File: src/rtl/cmd_frame_rx_pkg.sv
// Shared command-path types and constants for the UART command framing stage.
package cmd_frame_rx_pkg;

  localparam int unsigned BYTE_W = 8;
  localparam int unsigned CMD_W  = 16;

  typedef enum logic {
    WAIT_HI,
    WAIT_LO
  } rx_state_t;

  typedef enum logic {
    R_IDLE,
    R_BUSY
  } tx_state_t;

  // Response bytes and command opcodes (opcode lives in the high nibble of the high byte)
  localparam logic [BYTE_W-1:0] POS_ACK  = 8'hA5;
  localparam logic [CMD_W-1:0]  CAL_GYRO = 16'h2000;
  localparam logic [CMD_W-1:0]  MOVE     = 16'h4000;
  localparam logic [CMD_W-1:0]  TOUR     = 16'h6000;

  function automatic logic [CMD_W-1:0] join_bytes(input logic [BYTE_W-1:0] hi,
                                                  input logic [BYTE_W-1:0] lo);
    return {hi, lo};
  endfunction

endpackage

File: src/rtl/cmd_frame_rx_timeout_cnt.sv
// Loadable inter-byte timeout counter; tc_c flags the last allowed cycle.
module frame_timeout_cnt #(
  parameter int unsigned TIMEOUT_CLKS = 1_000_000,
  parameter int unsigned CNT_W        = 20
) (
  input  logic clk,
  input  logic rst,
  input  logic load,
  input  logic en,
  output logic tc_c
);

  logic [CNT_W-1:0] cnt;

  always_ff @(posedge clk) begin
    if (rst) begin
      cnt <= '0;
    end else if (load) begin
      cnt <= '0;
    end else if (en) begin
      cnt <= cnt + CNT_W'(1);
    end
  end

  assign tc_c = (cnt == CNT_W'(TIMEOUT_CLKS - 1));

endmodule

File: src/rtl/cmd_frame_rx.sv
// Two-byte command framer with inter-byte timeout, plus single-byte response serializer.
module cmd_frame_rx
  import cmd_frame_rx_pkg::*;
#(
  parameter int unsigned TIMEOUT_CLKS = 1_000_000,
  parameter int unsigned CNT_W        = 20
) (
  input  logic              clk,
  input  logic              rst,
  input  logic              rx_rdy,
  input  logic [BYTE_W-1:0] rx_data,
  output logic              clr_rx_rdy,
  output logic [CMD_W-1:0]  cmd,
  output logic              cmd_rdy,
  input  logic              clr_cmd_rdy,
  output logic              frame_err,
  input  logic [BYTE_W-1:0] resp,
  input  logic              send_resp,
  output logic [BYTE_W-1:0] tx_data,
  output logic              trmt,
  input  logic              tx_done,
  output logic              resp_busy
);

  rx_state_t         rx_state, rx_state_nxt;
  tx_state_t         tx_state, tx_state_nxt;
  logic [BYTE_W-1:0] hi_byte, hi_byte_nxt;
  logic [CMD_W-1:0]  cmd_nxt;
  logic              cmd_rdy_nxt;
  logic              frame_err_nxt;
  logic [BYTE_W-1:0] tx_data_nxt;
  logic              trmt_nxt;
  logic              resp_busy_nxt;
  logic              accept_c;
  logic              cnt_load;
  logic              cnt_en;
  logic              timeout_c;

  // The cycle after an accept carries clr_rx_rdy, so a still-high rx_rdy is not re-captured
  assign accept_c = rx_rdy & ~clr_rx_rdy;

  frame_timeout_cnt #(
    .TIMEOUT_CLKS (TIMEOUT_CLKS),
    .CNT_W        (CNT_W)
  ) u_timeout_cnt (
    .clk  (clk),
    .rst  (rst),
    .load (cnt_load),
    .en   (cnt_en),
    .tc_c (timeout_c)
  );

  // Receive framing: next state and registered output values
  always_comb begin
    rx_state_nxt  = rx_state;
    hi_byte_nxt   = hi_byte;
    cmd_nxt       = cmd;
    cmd_rdy_nxt   = cmd_rdy & ~clr_cmd_rdy;
    frame_err_nxt = 1'b0;
    cnt_load      = 1'b0;
    cnt_en        = 1'b0;
    case (rx_state)
      WAIT_HI: begin
        if (accept_c) begin
          hi_byte_nxt  = rx_data;
          cmd_rdy_nxt  = 1'b0;
          cnt_load     = 1'b1;
          rx_state_nxt = WAIT_LO;
        end
      end
      WAIT_LO: begin
        if (accept_c) begin
          // A byte on the terminal cycle still completes the frame
          cmd_nxt      = join_bytes(hi_byte, rx_data);
          cmd_rdy_nxt  = 1'b1;
          rx_state_nxt = WAIT_HI;
        end else begin
          cnt_en = 1'b1;
          if (timeout_c) begin
            hi_byte_nxt   = '0;
            frame_err_nxt = 1'b1;
            rx_state_nxt  = WAIT_HI;
          end
        end
      end
      default: rx_state_nxt = WAIT_HI;
    endcase
  end

  // Response path: next state and registered output values
  always_comb begin
    tx_state_nxt  = tx_state;
    tx_data_nxt   = tx_data;
    trmt_nxt      = 1'b0;
    resp_busy_nxt = resp_busy;
    case (tx_state)
      R_IDLE: begin
        if (send_resp) begin
          tx_data_nxt   = resp;
          trmt_nxt      = 1'b1;
          resp_busy_nxt = 1'b1;
          tx_state_nxt  = R_BUSY;
        end
      end
      R_BUSY: begin
        if (tx_done) begin
          resp_busy_nxt = 1'b0;
          tx_state_nxt  = R_IDLE;
        end
      end
      default: tx_state_nxt = R_IDLE;
    endcase
  end

  always_ff @(posedge clk) begin
    if (rst) begin
      rx_state   <= WAIT_HI;
      tx_state   <= R_IDLE;
      hi_byte    <= '0;
      clr_rx_rdy <= 1'b0;
      cmd        <= '0;
      cmd_rdy    <= 1'b0;
      frame_err  <= 1'b0;
      tx_data    <= '0;
      trmt       <= 1'b0;
      resp_busy  <= 1'b0;
    end else begin
      rx_state   <= rx_state_nxt;
      tx_state   <= tx_state_nxt;
      hi_byte    <= hi_byte_nxt;
      clr_rx_rdy <= accept_c;
      cmd        <= cmd_nxt;
      cmd_rdy    <= cmd_rdy_nxt;
      frame_err  <= frame_err_nxt;
      tx_data    <= tx_data_nxt;
      trmt       <= trmt_nxt;
      resp_busy  <= resp_busy_nxt;
    end
  end

endmodule

File: config.mk
export PLATFORM = asap7
export DESIGN_NAME = cmd_frame_rx
export DESIGN_NICKNAME = d
export VERILOG_FILES = /design/src/rtl/cmd_frame_rx_pkg.sv /design/src/rtl/cmd_frame_rx_timeout_cnt.sv /design/src/rtl/cmd_frame_rx.sv
export SDC_FILE = /design/constraint.sdc
export NUM_CORES = 1
export LEC_CHECK = 0
export BUFFER_PORTS_ARGS = -buffer_cell BUFx2_ASAP7_75t_R
export CAP_MARGIN = 20
export CORE_MARGIN = 2
export CORE_UTILIZATION = 45
export CORNER = BC
export DETAILED_ROUTE_END_ITERATION = 12
export PLACE_DENSITY = 0.7
export REMOVE_ABC_BUFFERS = 1
export SLEW_MARGIN = 20
export SYNTH_ARGS = -nofsm -noshare
export SYNTH_HDL_FRONTEND = slang
export SYNTH_SLANG_ARGS = --single-unit
File: constraint.sdc
# times in ps, capacitances in fF
create_clock -name clk -period 200 [get_ports clk]
set_input_delay 10 -clock clk [delete_from_list [all_inputs] [get_ports clk]]
set_output_delay 10 -clock clk [all_outputs]
set_load 0.5 [all_outputs]
File: asap7_excerpts/config.mk
# Some lines of asap7/config.mk
# A value set with ?= is a default, which the design's own settings replace.
export DONT_USE_CELLS          = *x1p*_ASAP7* *xp*_ASAP7*
export DONT_USE_CELLS          += SDF* ICG*
export PLACE_DENSITY ?= 0.60
export MIN_ROUTING_LAYER       ?= M2
export MIN_CLK_ROUTING_LAYER   ?= M4
export MAX_ROUTING_LAYER       ?= M7
File: asap7_excerpts/tech.lef
# Some lines of asap7/lef/asap7_tech_1x_201209.lef
LAYER M1
  TYPE ROUTING ;
  DIRECTION VERTICAL ;
  PITCH 0.036 ;
  WIDTH 0.018 ;
END M1
LAYER M2
  TYPE ROUTING ;
  DIRECTION HORIZONTAL ;
  WIDTH 0.018 ;
  PITCH 0.045 0.036 ;
END M2
LAYER M3
  TYPE ROUTING ;
  DIRECTION VERTICAL ;
  PITCH 0.036 ;
  WIDTH 0.018 ;
END M3
LAYER M4
  TYPE ROUTING ;
  DIRECTION HORIZONTAL ;
  PITCH 0.048 ;
  WIDTH 0.024 ;
END M4
LAYER M5
  TYPE ROUTING ;
  DIRECTION VERTICAL ;
  PITCH 0.048 ;
  WIDTH 0.024 ;
END M5
LAYER M6
  TYPE ROUTING ;
  DIRECTION HORIZONTAL ;
  PITCH 0.064 ;
  WIDTH 0.032 ;
END M6
LAYER M7
  TYPE ROUTING ;
  DIRECTION VERTICAL ;
  PITCH 0.064 ;
  WIDTH 0.032 ;
  TYPE ROUTING ;
  DIRECTION VERTICAL ;
END M7
# Some lines of asap7/lef/asap7sc7p5t_28_R_1x_220121a.lef
SITE asap7sc7p5t
  CLASS CORE ;
  SIZE 0.054 BY 0.270 ;
END asap7sc7p5t
File: asap7_excerpts/setRC.tcl
# Some lines of asap7/setRC.tcl
# kohm/um and fF/um, for estimates until the routed wires are extracted.
set_layer_rc -layer M2 -resistance 4.62311E-02 -capacitance 1.84542E-01
set_layer_rc -layer M3 -resistance 3.63251E-02 -capacitance 1.53955E-01
set_layer_rc -layer M4 -resistance 2.03083E-02 -capacitance 1.89434E-01
set_layer_rc -layer M5 -resistance 1.93005E-02 -capacitance 1.71593E-01
set_layer_rc -layer M6 -resistance 1.18619E-02 -capacitance 1.76146E-01
set_layer_rc -layer M7 -resistance 1.25311E-02 -capacitance 1.47030E-01
set_wire_rc -signal -resistance 3.23151E-02 -capacitance 1.73323E-01
set_wire_rc -clock -resistance 5.13971E-02 -capacitance 1.44549E-01
File: asap7_excerpts/cells.lib
/* Excerpt of the cell library that the flow read, with its values unchanged. Cells: for some kinds
   of gate, the type with the most total area after synthesis. Some cells of the worst setup path
   after layout are included. Some of that path's arcs have their delay table, with only the index
   points near the path's slews and loads. Where several tables fit an arc's edges, the slowest sets
   its delay; tables that set no delay on this path are left out. All files have the units and
   conditions of the first. Other cells, attributes and tables are omitted. */
/* asap7/lib/NLDM/asap7sc7p5t_AO_RVT_FF_nldm_211120.lib.gz */
library (asap7sc7p5t_AO_RVT_FF_nldm_211120) {
  delay_model : table_lookup;
  capacitive_load_unit (1,ff);
  leakage_power_unit : "1pW";
  time_unit : "1ps";
  voltage_unit : "1V";
  input_threshold_pct_fall : 50;
  input_threshold_pct_rise : 50;
  nom_temperature : 0;
  nom_voltage : 0.77;
  output_threshold_pct_fall : 50;
  output_threshold_pct_rise : 50;
  slew_lower_threshold_pct_fall : 10;
  slew_lower_threshold_pct_rise : 10;
  slew_upper_threshold_pct_fall : 90;
  slew_upper_threshold_pct_rise : 90;
  operating_conditions (PVT_0P77V_0C) {
    process : 1;
    temperature : 0;
    voltage : 0.77;
  }
  lu_table_template (delay_template_7x7_x1) {
    variable_1 : input_net_transition;
    variable_2 : total_output_net_capacitance;
  }
  cell (AOI211x1_ASAP7_75t_R) {
    area : 0.17496;
    pin (Y) {
      direction : output;
      function : "(!A1 * !B * !C) + (!A2 * !B * !C)";
      timing () {
        related_pin : "B";
        timing_sense : negative_unate;
        timing_type : combinational;
        when : "(!A1 * A2 * !C)";
        cell_rise (delay_template_7x7_x1) {
          index_1 ("5, 10");
          index_2 ("0.72, 1.44, 2.88");
          values ( \
            "9.34377, 12.1395, 17.6404", \
            "10.4852, 13.2972, 18.8207" \
          );
        }
      }
    }
    pin (A1) {
      direction : input;
      capacitance : 0.91577;
    }
    pin (A2) {
      direction : input;
      capacitance : 0.997;
    }
    pin (B) {
      direction : input;
      capacitance : 0.975073;
    }
    pin (C) {
      direction : input;
      capacitance : 1.05968;
    }
  }
}
/* asap7/lib/NLDM/asap7sc7p5t_INVBUF_RVT_FF_nldm_220122.lib.gz */
library (asap7sc7p5t_INVBUF_RVT_FF_nldm_211120) {
  lu_table_template (delay_template_7x7_x1) {
    variable_1 : input_net_transition;
    variable_2 : total_output_net_capacitance;
  }
  cell (BUFx6f_ASAP7_75t_R) {
    area : 0.1458;
    pin (Y) {
      direction : output;
      function : "A";
      timing () {
        related_pin : "A";
        timing_sense : positive_unate;
        timing_type : combinational;
        cell_fall (delay_template_7x7_x1) {
          index_1 ("20, 40, 80");
          index_2 ("2.88, 5.76");
          values ( \
            "16.4406, 18.0847", \
            "20.8547, 22.59", \
            "27.0463, 28.9333" \
          );
        }
      }
    }
    pin (A) {
      direction : input;
      capacitance : 1.33316;
    }
  }
  cell (INVx1_ASAP7_75t_R) {
    area : 0.04374;
    leakage_power () {
      value : 32.6162;
    }
    pin (Y) {
      direction : output;
      function : "!A";
    }
    pin (A) {
      direction : input;
      capacitance : 0.683716;
    }
  }
}
/* asap7/lib/NLDM/asap7sc7p5t_OA_RVT_FF_nldm_211120.lib.gz */
library (asap7sc7p5t_OA_RVT_FF_nldm_211120) {
  lu_table_template (delay_template_7x7_x1) {
    variable_1 : input_net_transition;
    variable_2 : total_output_net_capacitance;
  }
  cell (OA211x2_ASAP7_75t_R) {
    area : 0.11664;
    leakage_power () {
      value : 109.87;
    }
    pin (Y) {
      direction : output;
      function : "(A1 * B * C) + (A2 * B * C)";
    }
    pin (A1) {
      direction : input;
      capacitance : 0.541166;
    }
    pin (A2) {
      direction : input;
      capacitance : 0.570419;
    }
    pin (B) {
      direction : input;
      capacitance : 0.437017;
    }
    pin (C) {
      direction : input;
      capacitance : 0.447261;
    }
  }
  cell (OA31x2_ASAP7_75t_R) {
    area : 0.2187;
    pin (Y) {
      direction : output;
      function : "(A1 * B1) + (A2 * B1) + (A3 * B1)";
      timing () {
        related_pin : "A2";
        timing_sense : positive_unate;
        timing_type : combinational;
        cell_fall (delay_template_7x7_x1) {
          index_1 ("5, 10, 20");
          index_2 ("1.44, 2.88");
          values ( \
            "16.9133, 19.444", \
            "18.0389, 20.5606", \
            "20.169, 22.7025" \
          );
        }
      }
    }
    pin (A1) {
      direction : input;
      capacitance : 0.976859;
    }
    pin (A2) {
      direction : input;
      capacitance : 0.981166;
    }
    pin (A3) {
      direction : input;
      capacitance : 1.15869;
    }
    pin (B1) {
      direction : input;
      capacitance : 0.556164;
    }
  }
}
/* asap7/lib/NLDM/asap7sc7p5t_SIMPLE_RVT_FF_nldm_211120.lib.gz */
library (asap7sc7p5t_SIMPLE_RVT_FF_nldm_250407) {
  lu_table_template (delay_template_7x7) {
    variable_1 : input_net_transition;
    variable_2 : total_output_net_capacitance;
  }
  cell (NAND2x1_ASAP7_75t_R) {
    area : 0.08748;
    cell_leakage_power : 73.0228;
    leakage_power () {
      value : 73.0228;
    }
    pin (Y) {
      direction : output;
      function : "(!A) + (!B)";
    }
    pin (A) {
      direction : input;
      capacitance : 1.07898;
    }
    pin (B) {
      direction : input;
      capacitance : 1.08055;
    }
  }
  cell (OR3x1_ASAP7_75t_R) {
    area : 0.08748;
    cell_leakage_power : 72.8067;
    leakage_power () {
      value : 72.8067;
    }
    pin (Y) {
      direction : output;
      function : "(A) + (B) + (C)";
    }
    pin (A) {
      direction : input;
      capacitance : 0.653695;
    }
    pin (B) {
      direction : input;
      capacitance : 0.613187;
    }
    pin (C) {
      direction : input;
      capacitance : 0.646268;
    }
  }
  cell (OR4x1_ASAP7_75t_R) {
    area : 0.10206;
    pin (Y) {
      direction : output;
      function : "(A) + (B) + (C) + (D)";
      timing () {
        related_pin : "C";
        timing_sense : positive_unate;
        timing_type : combinational;
        cell_fall (delay_template_7x7) {
          index_1 ("10, 20, 40");
          index_2 ("5.76, 11.52");
          values ( \
            "41.4054, 55.5268", \
            "43.1719, 57.2928", \
            "46.3987, 60.5524" \
          );
        }
      }
      timing () {
        related_pin : "D";
        timing_sense : positive_unate;
        timing_type : combinational;
        cell_fall (delay_template_7x7) {
          index_1 ("20, 40");
          index_2 ("1.44, 2.88");
          values ( \
            "30.6621, 35.3639", \
            "33.0999, 37.8695" \
          );
        }
      }
    }
    pin (A) {
      direction : input;
      capacitance : 0.65693;
    }
    pin (B) {
      direction : input;
      capacitance : 0.613645;
    }
    pin (C) {
      direction : input;
      capacitance : 0.612334;
    }
    pin (D) {
      direction : input;
      capacitance : 0.630443;
    }
  }
}
/* asap7/lib/NLDM/asap7sc7p5t_SEQ_RVT_FF_nldm_220123.lib */
library (asap7sc7p5t_SEQ_RVT_FF_nldm_220123) {
  lu_table_template (delay_template_7x7) {
    variable_1 : input_net_transition;
    variable_2 : total_output_net_capacitance;
  }
  cell (DFFHQNx1_ASAP7_75t_R) {
    area : 0.2916;
    leakage_power () {
      value : 150.698;
    }
    pin (QN) {
      direction : output;
      function : "IQN";
      timing () {
        related_pin : "CLK";
        timing_sense : non_unate;
        timing_type : rising_edge;
        cell_fall (delay_template_7x7) {
          index_1 ("20, 40, 80");
          index_2 ("0.72, 1.44, 2.88, 5.76");
          values ( \
            "36.461, 40.0331, 45.8049, 54.6668", \
            "40.3932, 43.9543, 49.7248, 58.5865", \
            "45.564, 49.1282, 54.8955, 63.7651" \
          );
        }
      }
    }
    pin (CLK) {
      direction : input;
      capacitance : 0.52201;
    }
    pin (D) {
      direction : input;
      capacitance : 0.62135;
    }
    ff (IQN,IQNN) {
      clocked_on : "CLK";
      next_state : "!D";
    }
  }
}
== After elaboration in Yosys (flattened, before gate mapping) ==
Cells that the tools add are included.

* Flip-flop bits (word level): 59
* Bits in latches: 0
* Bits in writable memories: 0
* Bits in read-only memories: 0
* Input port bits: 22
* Output and inout port bits: 29
* Word-level logic and storage cells: 52
* Memories: 0

* Add/sub/neg operators: 1
* $mul: 0
* Divide/modulo/power cells: 0
* Magnitude comparators: 0
* Equality and inequality tests: 6
* Shifts and indexed selects: 0
* Mux-type cells: 21
* Bitwise operators: 6
* Reduce and logical (&&, ||, !) cells: 7

{| class="wikitable"
|+ Operators by type and width
! operator !! number
|-
| $mux 8 || 3
|-
| $add 20x1->20 const B || 1
|-
| $eq 20x20->1 const B || 1
|-
| $pmux 8 s2 || 1
|-
| $mux 1 || 13
|-
| $ne 2x2->1 const B || 4
|-
| $pmux 1 s2 || 4
|-
| $reduce_and 2->1 || 3
|-
| $not 1->1 || 4
|-
| $reduce_or 2->1 || 2
|-
| $reduce_and 3->1 || 1
|-
| $reduce_or 3->1 || 1
|-
| $and 1x1->1 || 2
|-
| $ne 2x1->1 const B || 1
|}

== Logic depth before layout (Yosys ltp) ==
* Depth after elaboration: 5
* Depth in mapped cells: 6
* Gate-level depth less buffers: 4

== Modules after synthesis ==
From an unflattened synthesis, not the netlist that was laid out.

* Cell total of the unflattened synthesis: 289
* Area total of the unflattened synthesis: 38.433 um^2

{| class="wikitable"
|+ By module, submodules not included
! module !! instances !! cells an instance !! area each (um^2) !! seq. area each (um^2)
|-
| cmd_frame_rx || 1 || 163 || 21.855 || 11.372
|-
| frame_timeout_cnt || 1 || 126 || 16.577 || 5.832
|}

== Worst setup path before layout ==
OpenSTA, ideal clock, no wires.

* Kind: reg-to-reg
* Start: reg u_timeout_cnt.cnt[4]
* End: reg u_timeout_cnt.cnt[17]
* Library setup time: 15.2 ps
* Data arrival time: 179.0 ps
* Data required time: 184.8 ps
* Setup slack: 5.8 ps
* Cell stages (with the launch flop): 6
* Path buffers: 1
* Clock period less this slack: 194.2 ps
* Path through: DFFHQNx1 > OR5x1 > OR4x1 > BUFx6f > OR4x1 > AOI21x1

* Word-level cells in the longest chain between the ends: 1

{| class="wikitable"
|+ RTL lines
! element !! RTL line !! text
|-
| start: declaration || cmd_frame_rx_timeout_cnt.sv:13 || <nowiki>logic [CNT_W-1:0] cnt;</nowiki>
|-
| start signal: assignment || cmd_frame_rx_timeout_cnt.sv:21 || <nowiki>cnt <= cnt + CNT_W'(1);</nowiki>
|-
| $add 20x1->20 || cmd_frame_rx_timeout_cnt.sv:21 ||
|}

Every way passes these cells.
A chain may end at the register's enable or synchronous reset.

== Worst setup path in the final report ==
* Start: reg u_timeout_cnt.cnt[3]
* End: reg u_timeout_cnt.cnt[15]

Same word-level chain as after synthesis.

== Cells and area after synthesis, for the excerpt's cell types ==
{| class="wikitable"
|+ Instances and area
! cell !! number !! area (um^2)
|-
| DFFHQNx1 || 59 || 17.204
|-
| OA211x2 || 26 || 3.033
|-
| INVx1 || 51 || 2.231
|-
| OR3x1 || 25 || 2.187
|-
| NAND2x1 || 16 || 1.400
|-
| OR4x1 || 13 || 1.327
|-
| OA31x2 || 2 || 0.437
|-
| AOI211x1 || 2 || 0.350
|-
| BUFx6f || 1 || 0.146
|-
| types not in the excerpt (16) || 84 || 8.777
|-
| total || 279 || 37.092
|}

== Cell delays on the worst setup path of the routed design ==
Extracted parasitics: loads include the wires, and delays are computed at the effective capacitance, not at the whole load.

* Kind: reg-to-reg
* Clock arrival at the launching flip-flop: 47.0 ps

{| class="wikitable"
|+ Arcs
! cell !! pins !! edge in and out !! wire delay to the input (ps) !! input transition (ps) !! load capacitance (fF) !! arc delay (ps) !! output arrival (ps)
|-
| DFFHQNx1 || CLK to QN || rise to fall || 0.0 || 27.9 || 2.12 || 44.2 || 91.2
|-
| OR4x1 || D to Y || fall to fall || 0.1 || 21.3 || 2.29 || 33.5 || 124.8
|-
| OR4x1 || C to Y || fall to fall || 0.3 || 18.5 || 8.35 || 48.5 || 173.6
|-
| BUFx6f || A to Y || fall to fall || 1.7 || 50.2 || 3.19 || 22.6 || 197.8
|-
| OA31x2 || A2 to Y || fall to fall || 0.2 || 7.7 || 1.01 || 16.8 || 214.8
|-
| AOI211x1 || B to Y || fall to rise || 0.1 || 8.5 || 0.67 || 9.9 || 224.8
|}

* Data arrival time: 224.9 ps
* Data required time: 235.0 ps
* Setup slack: 10.1 ps

==> summary.txt <==
Run status
  – Status: complete, no violations

Synthesis
  – Synth top area share: a little under half
  – Yosys top cell by area: DFFHQNx1
  – Ys Warns: 1
  – Syn_area_per_cell: between 0.1 and 0.15 µm²
  – Seq/Total Area, Yosys: between 40 and 50%
  – Top_reg_cell synth: DFFHQNx1
  – Synth cell types: 25
  – Post-synth ARST share: 0%
  – Synthesized flop and latch total: 59
  – Largest cells by area after synthesis: DFFHQNx1 46%, OA211x2 8.2%, INVx1 6.0%, OR3x1 5.9%, NAND2x1 3.8%
  – Cells after Synth: ~280
  – Synthesized area: approximately 37 µm²

Clock network
  – Max clock buf depth: 2
  – Sink Count: a little under 60
  – Post-cts resize count: 0
  – Setup bufs post-CTS: 0
  – Worst-path clk slew: 28 ps
  – Clock root buffer: BUFx2
  – # hold bufs at CTS: 49
  – TritonCTS clock tree: done
  – TritonCTS Buffers: 9
  – Worst skew pair latency: between 40 and 50 ps
  – H-tree depth: 3

Timing
  – Maximum operating frequency: around 5300 MHz
  – Max-slew violation count: 0
  – Final count of negative-setup-slack endpoints: 0
  – Tcrit/Tclk final: 94.9%
  – Clock skew: 4.42 ps
  – Fin. Hold Viols: 0
  – RSZ-0062 raised after global routing: false
  – Post-layout min period: between 150 and 200 ps
  – Tightest Pin Transition: between 100 and 150 ps
  – Relative slew slack: about two thirds

Floorplan
  – # IOs: between 50 and 60
  – Die area: approximately 170 µm²
  – Total core area: 80.4 µm²
  – DIE WIDTH: around 13 µm
  – Die extent in y: 13.1 µm
  – Row cnt: 33
  – Starting density of the core: between 40% and 50%

Detailed routing
  – Vias: roughly 2,800
  – Final antenna-violating net count: 0
  – Routed wl M3: 354 µm
  – Max layer used: M5
  – Routed length on M2: slightly above 300 µm
  – Initial DRT Pass Iterations: 4
  – DRC: 0
  – Wire length on M4: ~63 µm
  – Initial DRC count: 32
  – Total wire length: ~750 µm
  – WL per Instance: roughly 1.6 µm
  – Via/cell ratio: ~6

Worst setup path
  – Crit path buf inv count: 1
  – Most frequent CP cell: OR4x1
  – Delay of the slowest critical-path stage: approximately 49 ps
  – WP data required: ~230 ps
  – Crit start category: flop
  – Crit-path cells: OR4x1 -> OR4x1 -> BUFx6f -> OA31x2 -> AOI211x1
  – Worst path top cell family by delay: simple AND/OR/NAND/NOR gates
  – CP Capture Type: flop
  – CP max stage cell: OR4x1
  – Crit path kind: flop to flop
  – Crit-path max FO: 9
  – Critical path arrival: 225 ps

Global route
  – Vias in the first global route: between 2,000 and 3,000
  – Largest net degree at the start of global routing: 27
  – Gr usage total: ~5.5%
  – First-pass GRT wire length: 1.23 mm
  – Congestion Overflow GR: 0

Finish
  – Fill count: roughly 430
  – Fin cells: roughly 470
  – Most frequent cells in the layout: 109 x BUFx2, 59 x DFFHQNx1, 51 x INVx1
  – Nets@finish: roughly 420
  – Area of the multi-input gates: 16.5 µm²
  – Area occupied by registers: between 15 and 20 µm²
  – Layout cell share with drive strength beyond 1: between 40% and 50%
  – ANT cells: 0
  – Final instance area: ~50 µm²
  – Commonest non-fill, non-tap cell in the layout: BUFx2
  – Area grow syn2layout: 34.0%

Run
  – Max Cap Viol: 0

Power and ir drop
  – Tot Pwr: ~1.1 mW
  – Max VDD drop: about 0.0067 V
  – PwrDens: roughly 22,000 mW/mm²
  – Pleak: 31.3 nW

Placement
  – Dpl hpwl: ~540 µm
  – IO buf count: 50
  – Routability congestion estimate: 0.539
  – Placed cell count: approximately 400
  – DP Area: ~44 µm²

Hold path
  – Worst Hold Class: primary input to flop
[worst paths after layout]
kind	startpoint	endpoint	slack, ps	depth (start not counted)
max	u_timeout_cnt.cnt[3]	u_timeout_cnt.cnt[15]	10	5
min	rst	trmt	4	4
max reg2reg	u_timeout_cnt.cnt[3]	u_timeout_cnt.cnt[15]	10	5
min reg2reg	u_timeout_cnt.cnt[17]	u_timeout_cnt.cnt[17]	39	1
[cells by family after synthesis]
| kind of cell | after synthesis | share of synthesized area [%] |
|---|---|---|
| flip-flops | 59 | 46.4 |
| XOR/XNOR | 3 | 1.30 |
| AO/OA/AOI/OAI | 56 | 19.3 |
| buffers and inverters | 66 | 9.20 |
| AND/OR/NAND/NOR | 95 | 23.8 |
[stage by stage]
step	worst slack, ps	hold slack [ps]	TNS (ps)	utilization (%)
after global placement	17.5	25.7	0	54.2
after CTS	10.8	1.58	0	61.7
after global routing	5.72	2.19	0	61.8
after detailed placement	15.8	26.1	0	54.2
after floorplan	-30.5	6.33	-360	-
final	10.1	3.62	0	61.8
[registers in the layout (all words and copies together), names as in the netlist]
name and count:
rx_state 1, u_timeout_cnt.cnt 20, cmd_rdy 1, hi_byte 8, trmt 1, clr_rx_rdy 1
frame_err 1, tx_state 1, cmd 16, tx_data 8, resp_busy 1
[final cells by class]
type	count	area share [%]
clock buffers	13	4.43
repair buffers	122	18.8
inverters	51	4.49
clock inverters	3	0.646
well taps	66	3.87
flip-flops and latches	59	34.6
multi-input cells	154	33.2
[report_power, final]
group	switching, mW	internal (mW)	total, mW
combinational	0.0561	0.0718	0.128
sequential	0.00871	0.468	0.476
clock	0.197	0.306	0.503
[cells in the mapped netlist (8+ instances only)]
cell and instances:
NAND2x1 16, OA211x2 26, INVx1 51, NOR2x1 10, DFFHQNx1 59, OR3x1 25, AO32x1 8, OR4x1 13
BUFx2 13, AND3x1 11, OR2x2 9
[tightest hold or removal path, cell delays in order]
cell    delay [ps]
BUFx2           10
BUFx2           15
BUFx2           18
NOR2x1           9
[per-layer routing]
layer | GRT usage, % | up-vias
M4 | 2.27 | 31
M6 | 0 | 0
M2 | 12.1 | 1489
M1 | - | 1191
M3 | 10.9 | 128
M7 | 0 | -
M5 | 1.46 | 0
(Power assumes the default switching activity.)
